===== src/rtl/axis_byte_packer.sv =====
// Packs an AXI-Stream byte stream into M_BYTES-wide words, lane 0 first.
// A word completes on its last lane or on tlast and is held in a single output register.
module axis_byte_packer #(
  parameter int M_BYTES = 4
) (
  input  logic                   clk,
  input  logic                   rst,
  input  logic [7:0]             s_axis_tdata,
  input  logic                   s_axis_tvalid,
  output logic                   s_axis_tready,
  input  logic                   s_axis_tlast,
  output logic [8*M_BYTES-1:0]   m_axis_tdata,
  output logic [M_BYTES-1:0]     m_axis_tkeep,
  output logic                   m_axis_tvalid,
  input  logic                   m_axis_tready,
  output logic                   m_axis_tlast
);

  localparam int LANE_W = $clog2(M_BYTES);
  localparam logic [LANE_W-1:0] LAST_LANE = LANE_W'(M_BYTES - 1);

  logic [LANE_W-1:0]    lane_p0;
  logic [8*M_BYTES-1:0] acc_p0;
  logic [8*M_BYTES-1:0] word;
  logic [M_BYTES-1:0]   keep;
  logic                 accept;
  logic                 complete;

  // Output register can take a new word whenever it is empty or being drained this cycle.
  assign s_axis_tready = !m_axis_tvalid || m_axis_tready;
  assign accept        = s_axis_tvalid && s_axis_tready;
  assign complete      = accept && (s_axis_tlast || (lane_p0 == LAST_LANE));

  // Lanes above the current one are always zero in the accumulator, so merging is a plain overwrite.
  always_comb begin
    word = acc_p0;
    keep = '0;
    for (int i = 0; i < M_BYTES; i++) begin
      if (LANE_W'(i) == lane_p0) word[8*i +: 8] = s_axis_tdata;
      if (LANE_W'(i) <= lane_p0) keep[i] = 1'b1;
    end
  end

  // Stage boundary: accumulator/lane counter feed the output register.
  always_ff @(posedge clk or posedge rst) begin
    if (rst) begin
      lane_p0       <= '0;
      acc_p0        <= '0;
      m_axis_tdata  <= '0;
      m_axis_tkeep  <= '0;
      m_axis_tlast  <= 1'b0;
      m_axis_tvalid <= 1'b0;
    end else begin
      if (m_axis_tvalid && m_axis_tready) m_axis_tvalid <= 1'b0;
      if (accept) begin
        if (complete) begin
          m_axis_tdata  <= word;
          m_axis_tkeep  <= keep;
          m_axis_tlast  <= s_axis_tlast;
          m_axis_tvalid <= 1'b1;
          lane_p0       <= '0;
          acc_p0        <= '0;
        end else begin
          acc_p0  <= word;
          lane_p0 <= lane_p0 + LANE_W'(1);
        end
      end
    end
  end

endmodule


===== config.mk =====
export PLATFORM = asap7
export DESIGN_NAME = axis_byte_packer
export DESIGN_NICKNAME = d
export VERILOG_FILES = /design/src/rtl/axis_byte_packer.sv
export SDC_FILE = /design/constraint.sdc
export NUM_CORES = 1
export LEC_CHECK = 0
export BUFFER_PORTS_ARGS = -buffer_cell BUFx4_ASAP7_75t_R
export CAP_MARGIN = 20
export CORE_MARGIN = 1.5
export CORE_UTILIZATION = 63
export CORNER = WC
export DETAILED_ROUTE_END_ITERATION = 8
export PLACE_DENSITY = 0.87
export SETUP_SLACK_MARGIN = 2.0
export SYNTH_ARGS = -nofsm -noshare
export SYNTH_HDL_FRONTEND = slang
export SYNTH_SLANG_ARGS = --single-unit
export TNS_END_PERCENT = 20

===== constraint.sdc =====
# times in ps, capacitances in fF
create_clock -name clk -period 676 [get_ports clk]
set_input_delay 33.8 -clock clk [delete_from_list [all_inputs] [get_ports clk]]
set_output_delay 33.8 -clock clk [all_outputs]
set_load 5 [all_outputs]

==> flow_metrics.py, run 1 <==
metrics = {
    "clock_tree": {
        "clkTransAtPathRegs_ps": 54,
        "cts_tree": "built",
        "htreeDepth": 3,
        "ctsHoldBuffers": 12,
        "clock-root-buffer": "BUFx2",
        "cts_setup_buffers": 0,
        "cts_made_buffers": 9,
        "cts_resized": 0,
        "clk_path_buf_depth": 2,
        "clk_latency_ps": 99,
        "cts.sinks": 72,
    },
    "placed_design": {
        "hpwl_um": 701,
        "post-place-ws_ps": 186.3,
        "io_buffers": 51,
        "placed_cell_area_um2": 58.99,
        "routabilityCongestion": 0.5361,
    },
    "routing": {
        "drt_pass1_iterations": 4,
        "vias_per_cell": 6.819,
        "drc": 0,
        "dr_total_vias": 3621,
        "wl_per_cell_um": 1.868,
        "antenna_left": 0,
        "drt_iter0_drc": 167,
        "wirelength_um": 992,
    },
    "grt": {
        "grt-ovfl-total": 0,
        "grt_max_degree": 48,
        "grt_pass1_vias": 3185,
        "grt_usage_pct": 8.538,
        "grt_pass1_wl_um": 1632,
    },
    "timing": {
        "setup_viol": 0,
        "tns_ps": 0,
        "worst_slack_ps": 174.7,
        "finalCritPeriodShare_pct": 74.15,
        "slew_viol_final": 0,
        "rsz0062_at_grt": "no",
        "fin_skew_ps": 10.09,
        "maxSlewHeadroom_pct": 26.76,
        "fmax_mhz": 1995,
        "fin_crit_ps": 501.3,
        "worst_pin_slew_ps": 234.4,
        "hold_viol_final": 0,
    },
    "worst_hold_path": {
        "min_from": "s_axis_tdata[7]",
        "hold_depth": 3,
        "min_to": "acc_p0[23]$_DFFE_PP0P_",
        "min-delay-path-class": "input pin to flip-flop",
    },
    "yosys": {
        "ys_types": 23,
        "synthesis.instances": 344,
        "ys_seq_area_share_pct": 53.33,
        "avgSynthCellArea_um2": 0.1488,
        "synth_warnings": 1,
        "synth_seq_cells": 72,
        "synth_area_um2": 51.18,
        "yosysTopAreaCell": "DFFASRHQNx1",
        "yosys.area.top_type_share_pct": 53.33,
        "ys_top_cells_by_area": "DFFASRHQNx1 (53%), INVx1 (5.6%), AOI21x1 (5.5%)",
    },
    "worst_setup_path": {
        "reg2reg_setup_slack_ps": 175,
        "setup.worst_path.start": "m_axis_tvalid$_DFF_PP0_",
        "crit_chain": "OA21x2 -> OAI21x1 -> BUFx5 -> AOI21x1",
        "cp-end-kind": "flip-flop",
        "cp_data_required_time_ps": 746,
        "reg2reg_depth": 4,
        "critPathLaunchType": "flip-flop",
        "timing.rr.end": "m_axis_tdata[8]$_DFFE_PP0P_",
        "worst-path-buf-inv": 1,
        "cp_max_fo": 23,
        "crit_family": "compound AO/OA/AOI/OAI gates",
        "slowest_stage": "OAI21x1",
        "critical_path_class": "flip-flop to flip-flop",
        "crit_arrival_ps": 572,
        "timing.rr.start": "m_axis_tvalid$_DFF_PP0_",
        "critPathMaxStageDelay_ps": 128,
    },
    "floorplan": {
        "die_x_um": 12.01,
        "die_y_um": 12.01,
        "dieArea_um2": 144.3,
        "core-area_um2": 77.45,
        "pin_count": 52,
        "row_count": 32,
        "start_util_pct": 66.08,
    },
    "finish": {
        "fillers": 391,
        "diodes": 0,
        "finalInstanceArea_um2": 61.25,
        "nets": 476,
        "drive_gt1_share_pct": 28.27,
        "syn_to_final_growth_pct": 19.69,
    },
    "power_and_ir_drop": {
        "ir_worst_vdd_mv": 1.809,
        "p_per_area_mw_per_mm2": 5191,
        "p_leak_nw": 531.8,
        "total_power_w": 0.0003180,
    },
    "outcome": {
        "status": "complete, no violations",
    },
    "run": {
        "maxCapViolCount": 0,
    },
}
==> through the flow <==
stage          instances  hold slack, ps  util, %
3_3_place_gp         504           81.68    76.17
6_report             531           7.418    79.09
4_1_cts              531           5.656    79.09
2_1_floorplan        415           45.41        -
3_5_place_dp         504           82.96    76.17
5_1_grt              531          0.1320    79.09
==> cells in the final DEF, fill, tap and decap left out <==
cell,synthesis,routed
AND4x1,1,1
OR2x2,1,1
DFFASRHQNx1,72,72
AND2x2,4,4
NOR2x1,27,27
AOI21x1,24,24
NOR2x2,1,1
AND3x1,9,9
BUFx10,0,2
OA21x2,10,10
INVx3,0,3
NAND2x1,16,16
BUFx4,0,51
OAI21x1,2,2
OA211x2,24,24
OR3x1,8,8
AO221x2,8,8
INVx1,66,65
BUFx2,20,25
TIEHIx1,1,72
AO32x1,11,11
AO21x1,20,20
AO22x1,8,8
BUFx5,0,1
INVx4,0,2
==> flip-flops by register name (all words and copies together), names as in the netlist <==
| signal | count |
|---|---|
| lane_p0 | 2 |
| acc_p0 | 32 |
| m_axis_tkeep | 4 |
| m_axis_tdata | 32 |
| m_axis_tvalid | 1 |
| m_axis_tlast | 1 |
==> worst max path at each step <==
| stage | to | cells past startpoint |
|---|---|---|
| after CTS | m_axis_tdata[16]$_DFFE_PP0P_ | 4 |
| after detailed placement | m_axis_tvalid$_DFF_PP0_ | 4 |
| after global routing | m_axis_tdata[16]$_DFFE_PP0P_ | 4 |
| after global placement | m_axis_tvalid$_DFF_PP0_ | 4 |
| after floorplan | acc_p0[0]$_DFFE_PP0P_ | 5 |
| final | m_axis_tdata[8]$_DFFE_PP0P_ | 4 |
==> synthesized netlist by cell type (all sizes together) <==
library cell	number
DFFASRHQN	72
INV	66
BUF	31
NOR2	28
AOI21	24
OA211	24
AO21	20
NAND2	16
AO32	11
OA21	10
AND3	9
AO221	8
AO22	8
OR3	8
AND2	4
OAI21	2
AND4	1
OR2	1
TIEHI	1
==> cell families after synthesis <==
| group | after synthesis | share of synthesized area [%] |
|---|---|---|
| other cells | 1 | 0.08547 |
| buf+inv | 97 | 11.11 |
| simple gates | 67 | 11.60 |
| compound gates | 107 | 23.87 |
| flops | 72 | 53.33 |
==> metal layers <==
metal,part of all wire [%],track usage (%),up-vias,routed length [um]
M1,-,-,1298,-
M2,34,20.85,1978,339
M3,49,16.12,307,489
M4,14,2.568,33,138
M5,2.3,2.528,3,23
M6,0,0,2,0
M7,0,0,-,0
==> final cells by class <==
type / count / area, um^2 / area share, %
clock buffers: 11 / 1.064 / 1.738
clock inverters: 4 / 0.3208 / 0.5237
inverters: 66 / 2.916 / 4.761
multi-input cells: 174 / 18.15 / 29.64
repair buffers: 68 / 6.488 / 10.59
well taps: 64 / 1.866 / 3.047
flip-flops and latches: 72 / 27.29 / 44.56
tie cells: 72 / 3.149 / 5.142
==> report_power, final <==
| group | switching (W) | internal [W] |
|---|---|---|
| Clock | 0.0000349 | 0.0000224 |
| Combinational | 0.0000747 | 0.0000572 |
| Sequential | 0.0000163 | 0.000112 |
==> worst reg2reg max path, delay by kind of cell, from the launching register on <==
kind	cells	stage delay (ps)
buffers and inverters	1	100
AOI/OAI and AO/OA	3	272
DFF	1	103
No activity file was read; power rests on OpenSTA's default activity.
==> inputs of run 2 (changes only) <==
--- a/config.mk
+++ b/config.mk
@@ -5,13 +5,14 @@
 export SDC_FILE = /design/constraint.sdc
 export NUM_CORES = 1
 export LEC_CHECK = 0
+export ABC_AREA = 1
 export BUFFER_PORTS_ARGS = -buffer_cell BUFx4_ASAP7_75t_R
 export CAP_MARGIN = 20
 export CORE_MARGIN = 1.5
-export CORE_UTILIZATION = 63
+export CORE_UTILIZATION = 53
 export CORNER = WC
 export DETAILED_ROUTE_END_ITERATION = 8
-export PLACE_DENSITY = 0.87
+export PLACE_DENSITY = 0.78
 export SETUP_SLACK_MARGIN = 2.0
 export SYNTH_ARGS = -nofsm -noshare
 export SYNTH_HDL_FRONTEND = slang
==> constraint.sdc (replaced) <==
# times in ps, capacitances in fF
create_clock -name clk -period 450 [get_ports clk]
set_input_delay 22.5 -clock clk [delete_from_list [all_inputs] [get_ports clk]]
set_output_delay 22.5 -clock clk [all_outputs]
set_load 5 [all_outputs]
==> flow_metrics.py, run 2 <==
metrics = {
    "routing": {
        "wl_m2_um": 397,
        "drt_iter0_drc": 79,
        "drc": 0,
        "drt_pass1_iterations": 4,
        "dr.max_layer_used": "M5",
        "m4_wirelength_um": 96,
        "wirelength_um": 1157,
        "wl_per_cell_um": 1.863,
        "dr_total_vias": 3978,
        "vias_per_cell": 6.406,
        "wl_m3_um": 613,
        "antenna_left": 0,
    },
    "worst_setup_path": {
        "critPathLaunchType": "flip-flop",
        "crit_family": "flip-flops",
        "crit_arrival_ps": 478,
        "worst-path-buf-inv": 2,
        "timing.rr.end": "acc_p0[28]$_DFFE_PP0P_",
        "reg2reg_depth": 5,
        "cp-end-kind": "flip-flop",
        "cp_max_fo": 12,
        "cp_common_cell": "OAI21x1",
        "cp_data_required_time_ps": 516,
        "critPathMaxStageDelay_ps": 147,
        "crit_chain": "INVx3 -> BUFx3 -> NAND2x1 -> OAI21x1 -> OAI21x1",
        "timing.rr.start": "lane_p0[1]$_DFFE_PP0P_",
        "slowest_stage": "DFFASRHQNx1",
        "reg2reg_setup_slack_ps": 38,
        "critical_path_class": "flip-flop to flip-flop",
    },
    "yosys": {
        "synth_flop_cell": "DFFASRHQNx1",
        "synthArstFlopShare_pct": 100.0,
        "synthesis.instances": 394,
        "avgSynthCellArea_um2": 0.1454,
        "synth_area_um2": 57.27,
        "yosys.area.top_type_share_pct": 47.66,
        "yosysTopAreaCell": "DFFASRHQNx1",
        "synthTopCellsByCount": "OAI21x1 (148), INVx1 (74), DFFASRHQNx1 (72), NAND2x1 (39), AOI21x1 (20)",
        "ys_types": 16,
        "ys_seq_area_share_pct": 47.66,
        "ys_top_cells_by_area": "DFFASRHQNx1 (48%), OAI21x1 (30%), NAND2x1 (6.0%)",
        "synth_most_common_cell": "OAI21x1",
        "synth_warnings": 1,
        "synth_seq_cells": 72,
    },
    "floorplan": {
        "row_count": 38,
        "start_util_pct": 53.84,
        "core-area_um2": 106.4,
        "pin_count": 52,
        "die_x_um": 13.40,
        "die_y_um": 13.40,
        "dieArea_um2": 179.4,
    },
    "finish": {
        "drive_gt1_share_pct": 20.73,
        "utilization_pct": 66.09,
        "top_regs": "acc_p0 (32), m_axis_tdata (32), m_axis_tkeep (4)",
        "mostFrequentLayoutCell": "OAI21x1",
        "diodes": 0,
        "final_cell_mix": "OAI21x1 (148), INVx1 (73), DFFASRHQNx1 (72), TIEHIx1 (72), BUFx4 (51)",
        "syn_to_final_growth_pct": 22.76,
        "finalInstanceArea_um2": 70.30,
        "nets": 555,
        "fillers": 561,
    },
    "timing": {
        "finalCritPeriodShare_pct": 91.45,
        "hold_ws_ps": 4.372,
        "worst_pin_slew_ps": 208.6,
        "rsz0062_at_grt": "no",
        "hold_viol_final": 0,
        "setup_viol": 0,
        "tns_ps": 0,
        "maxSlewHeadroom_pct": 34.83,
        "slew_viol_final": 0,
        "fmax_mhz": 2430,
        "fin_skew_ps": 8.771,
        "fin_crit_ps": 411.5,
    },
    "power_and_ir_drop": {
        "p_leak_nw": 685.1,
        "total_power_w": 0.0007406,
        "p_per_area_mw_per_mm2": 10530,
        "ir_worst_vdd_mv": 4.013,
    },
    "clock_tree": {
        "clk_latency_ps": 96,
        "htreeDepth": 3,
        "cts.sinks": 72,
        "clk_path_buf_depth": 2,
        "cts_setup_buffers": 0,
        "ctsHoldBuffers": 15,
        "cts_tree": "built",
        "cts_made_buffers": 9,
        "clock-root-buffer": "BUFx2",
        "cts_resized": 0,
        "clkTransAtPathRegs_ps": 51,
    },
    "placed_design": {
        "io_buffers": 51,
        "placed_cell_area_um2": 67.37,
        "hpwl_um": 806.4,
        "routabilityCongestion": 0.5438,
    },
    "run": {
        "maxCapViolCount": 0,
    },
    "outcome": {
        "status": "complete, no violations",
    },
    "grt": {
        "grt_usage_pct": 8.192,
        "grt_max_degree": 44,
        "grt_pass1_vias": 3798,
        "grt-ovfl-total": 0,
        "grt_pass1_wl_um": 1895,
    },
    "worst_hold_path": {
        "min-delay-path-class": "input pin to asynchronous set/reset pin",
    },
}
[run 2: changes by cell type after synthesis, moves of 9 or more]
| cell | before | now |
|---|---|---|
| AO21x1 | 20 | 0 |
| AO32x1 | 11 | 0 |
| NAND2x1 | 16 | 39 |
| AND3x1 | 9 | 0 |
| OA21x2 | 10 | 0 |
| OAI21x1 | 2 | 148 |
| NOR2x1 | 27 | 6 |
| OA211x2 | 24 | 0 |
[run 2: worst max path at each step]
stage | startpoint | endpoint | slack (ps) | cells after the start
5_1_grt | lane_p0[1]$_DFFE_PP0P_ | m_axis_tdata[30]$_DFFE_PP0P_ | 22 | 5
4_1_cts | lane_p0[1]$_DFFE_PP0P_ | m_axis_tdata[25]$_DFFE_PP0P_ | 35 | 5
2_1_floorplan | m_axis_tvalid$_DFF_PP0_ | m_axis_tdata[10]$_DFFE_PP0P_ | 88 | 6
3_3_place_gp | lane_p0[1]$_DFFE_PP0P_ | m_axis_tdata[27]$_DFFE_PP0P_ | 51 | 5
6_report | lane_p0[1]$_DFFE_PP0P_ | acc_p0[28]$_DFFE_PP0P_ | 38 | 5
3_5_place_dp | lane_p0[1]$_DFFE_PP0P_ | m_axis_tdata[27]$_DFFE_PP0P_ | 45 | 5
[run 2: logic make-up after synthesis]
group	share of synthesized area [%]
compound gates	34.22
buf+inv	9.801
flops	47.66
simple gates	8.248
other cells	0.07637
[run 2: routing by layer]
layer | track usage [%] | vias to the layer above
M1 | - | 1474
M2 | 17.75 | 2260
M3 | 17.42 | 193
M4 | 1.501 | 51
M5 | 3.131 | 0
M6 | 0 | 0
M7 | 0 | -
[run 2: final cells by class]
cell class                      instances  area, um^2  share of cell area, %
Clock buffer                           14       1.254                  1.783
Tie cell                               72       3.149                  4.479
Multi-Input combinational cell        219       24.32                  34.59
Tap cell                               76       2.216                  3.152
Inverter                               76       3.397                  4.832
Sequential cell                        72       27.29                  38.82
Timing Repair Buffer                   92       8.675                  12.34
[run 2: worst register-to-register path, stage by stage, from the launching register on]
cell and delay, ps:
DFFASRHQNx1 147, INVx3 26, BUFx3 53, NAND2x1 86, OAI21x1 45, OAI21x1 27
[run 2: where the power goes]
group          internal, W  switching (W)  total (W)  leakage (nW)
Clock            0.0000338      0.0000470  0.0000808          18.9
Combinational     0.000145       0.000279   0.000425           517
Sequential        0.000203      0.0000314   0.000235           150
[run 2: metrics by stage]
| stage | instances | worst slack [ps] |
|---|---|---|
| 6_report | 621 | 38.47 |
| 5_1_grt | 621 | 21.71 |
| 4_1_cts | 613 | 35.47 |
| 3_5_place_dp | 584 | 44.89 |
| 3_3_place_gp | 584 | 51.36 |
| 2_1_floorplan | 465 | 88.06 |
==> inputs of run 3 (changes only) <==
--- a/config.mk
+++ b/config.mk
@@ -12,7 +12,7 @@
 export CORE_UTILIZATION = 53
 export CORNER = WC
 export DETAILED_ROUTE_END_ITERATION = 8
-export PLACE_DENSITY = 0.78
+export PLACE_DENSITY_LB_ADDON = 0.08
 export SETUP_SLACK_MARGIN = 2.0
 export SYNTH_ARGS = -nofsm -noshare
 export SYNTH_HDL_FRONTEND = slang
==> flow_metrics.py, run 3 (synthesis results as in run 2) <==
metrics = {
    "clock_tree": {
        "clock-root-buffer": "BUFx2",
        "cts_made_buffers": 9,
        "cts_tree": "built",
        "cts_setup_buffers": 0,
        "cts.sinks": 72,
        "htreeDepth": 3,
        "clkTransAtPathRegs_ps": 50,
        "clk_latency_ps": 96,
        "clk_path_buf_depth": 2,
        "ctsHoldBuffers": 15,
        "cts_resized": 0,
    },
    "floorplan": {
        "die_y_um": 13.40,
        "pin_count": 52,
        "row_count": 38,
        "core-area_um2": 106.4,
        "dieArea_um2": 179.4,
        "die_x_um": 13.40,
        "start_util_pct": 53.84,
    },
    "worst_setup_path": {
        "cp_data_required_time_ps": 515,
        "cp-end-kind": "flip-flop",
        "reg2reg_depth": 5,
        "cp_max_fo": 10,
        "critical_path_class": "flip-flop to flip-flop",
        "critPathLaunchType": "flip-flop",
        "crit_arrival_ps": 470,
    },
    "routing": {
        "wl_per_cell_um": 1.861,
        "wl_m2_um": 419,
        "drc": 0,
        "vias_per_cell": 6.519,
        "antenna_left": 0,
        "wirelength_um": 1154,
        "drt_iter0_drc": 38,
        "wl_m3_um": 591,
        "drt_pass1_iterations": 2,
        "dr_total_vias": 4042,
        "m4_wirelength_um": 103,
    },
    "finish": {
        "fillers": 575,
        "finalInstanceArea_um2": 70.26,
        "mostFrequentLayoutCell": "OAI21x1",
        "nets": 553,
        "final_cells": 620,
        "syn_to_final_growth_pct": 22.68,
        "drive_gt1_share_pct": 20.59,
        "final_cell_mix": "OAI21x1 (148), INVx1 (73), DFFASRHQNx1 (72), TIEHIx1 (72), BUFx4 (51)",
        "top_regs": "acc_p0 (32), m_axis_tdata (32), m_axis_tkeep (4)",
        "diodes": 0,
    },
    "timing": {
        "fmax_mhz": 2470,
        "fin_crit_ps": 404.8,
        "rsz0062_at_grt": "no",
        "finalCritPeriodShare_pct": 89.96,
        "worst_pin_slew_ps": 191.0,
        "tns_ps": 0,
        "hold_viol_final": 0,
        "setup_viol": 0,
        "slew_viol_final": 0,
        "worst_slack_ps": 45.20,
        "fin_skew_ps": 9.169,
        "maxSlewHeadroom_pct": 40.32,
    },
    "grt": {
        "grt_max_degree": 42,
        "grt_usage_pct": 8.316,
        "grt_pass1_vias": 3794,
        "grt-ovfl-total": 0,
        "grt_pass1_wl_um": 1918,
    },
    "power_and_ir_drop": {
        "p_per_area_mw_per_mm2": 10560,
        "p_leak_nw": 683.7,
        "ir_worst_vdd_mv": 4.098,
        "total_power_w": 0.0007420,
    },
    "placed_design": {
        "post-place-ws_ps": 57.12,
        "dp_cells": 583,
        "placed_cell_area_um2": 67.36,
        "hpwl_um": 804.7,
        "io_buffers": 51,
        "routabilityCongestion": 0.5261,
    },
    "worst_hold_path": {
        "hold_depth": 4,
        "min-delay-path-class": "input pin to flip-flop",
    },
    "run": {
        "maxCapViolCount": 0,
    },
    "outcome": {
        "status": "complete, no violations",
    },
}
run 3: cell types whose count changed in the layout (fill, tap and decap cells not counted), sizes merged:
cell	delta
BUF	-1
run 3: power by group:
group          leakage, nW  internal, W  switching [W]  total [W]
sequential             150     0.000203      0.0000298   0.000233
combinational          515     0.000145       0.000282   0.000428
clock                 18.9    0.0000340      0.0000474  0.0000814
total                  684     0.000382       0.000359   0.000742
run 3: area by class of cell:
type	instances	area, um^2	area share [%]
sequential	72	27.29	38.85
multi-input combinational	219	24.32	34.61
timing repair buffer	90	8.588	12.22
inverter	76	3.397	4.835
tie	72	3.149	4.482
tap	76	2.216	3.154
clock buffer	15	1.298	1.847
run 3: routing by layer:
layer  track usage (%)  share of wire [%]  up-vias
M1                   -                  -     1471
M2               18.65                 36     2286
M3               16.85                 51      241
M4               2.340                8.9       44
M5               2.768                3.5        0
M6                   0                  0        0
M7                   0                  0        -
run 3: final timing paths:
path / to / slack [ps] / startpoint
max: acc_p0[24]$_DFFE_PP0P_ / 45 / lane_p0[0]$_DFFE_PP0P_
min: m_axis_tdata[5]$_DFFE_PP0P_ / 10 / s_axis_tdata[5]
max reg2reg: acc_p0[24]$_DFFE_PP0P_ / 45 / lane_p0[0]$_DFFE_PP0P_
min reg2reg: m_axis_tkeep[3]$_DFFE_PP0P_ / 80 / m_axis_tkeep[3]$_DFFE_PP0P_
max in group asynchronous: acc_p0[21]$_DFFE_PP0P_ / 282 / rst
min in group asynchronous: m_axis_tkeep[0]$_DFFE_PP0P_ / 27 / rst
run 3: worst max-delay path: stages, from the launching register on:
cell and delay, ps:
DFFASRHQNx1 114, INVx1 31, BUFx2 61, NAND2x1 92, OAI21x1 46, OAI21x1 29
run 3: per-stage QoR:
step | utilization, % | hold WS (ps)
finish | 66.05 | 10.15
floorplan | - | 32.09
detailed placement | 63.32 | 75.83
global route | 66.05 | 1.722
CTS | 65.57 | 1.352
global placement | 63.32 | 75.53
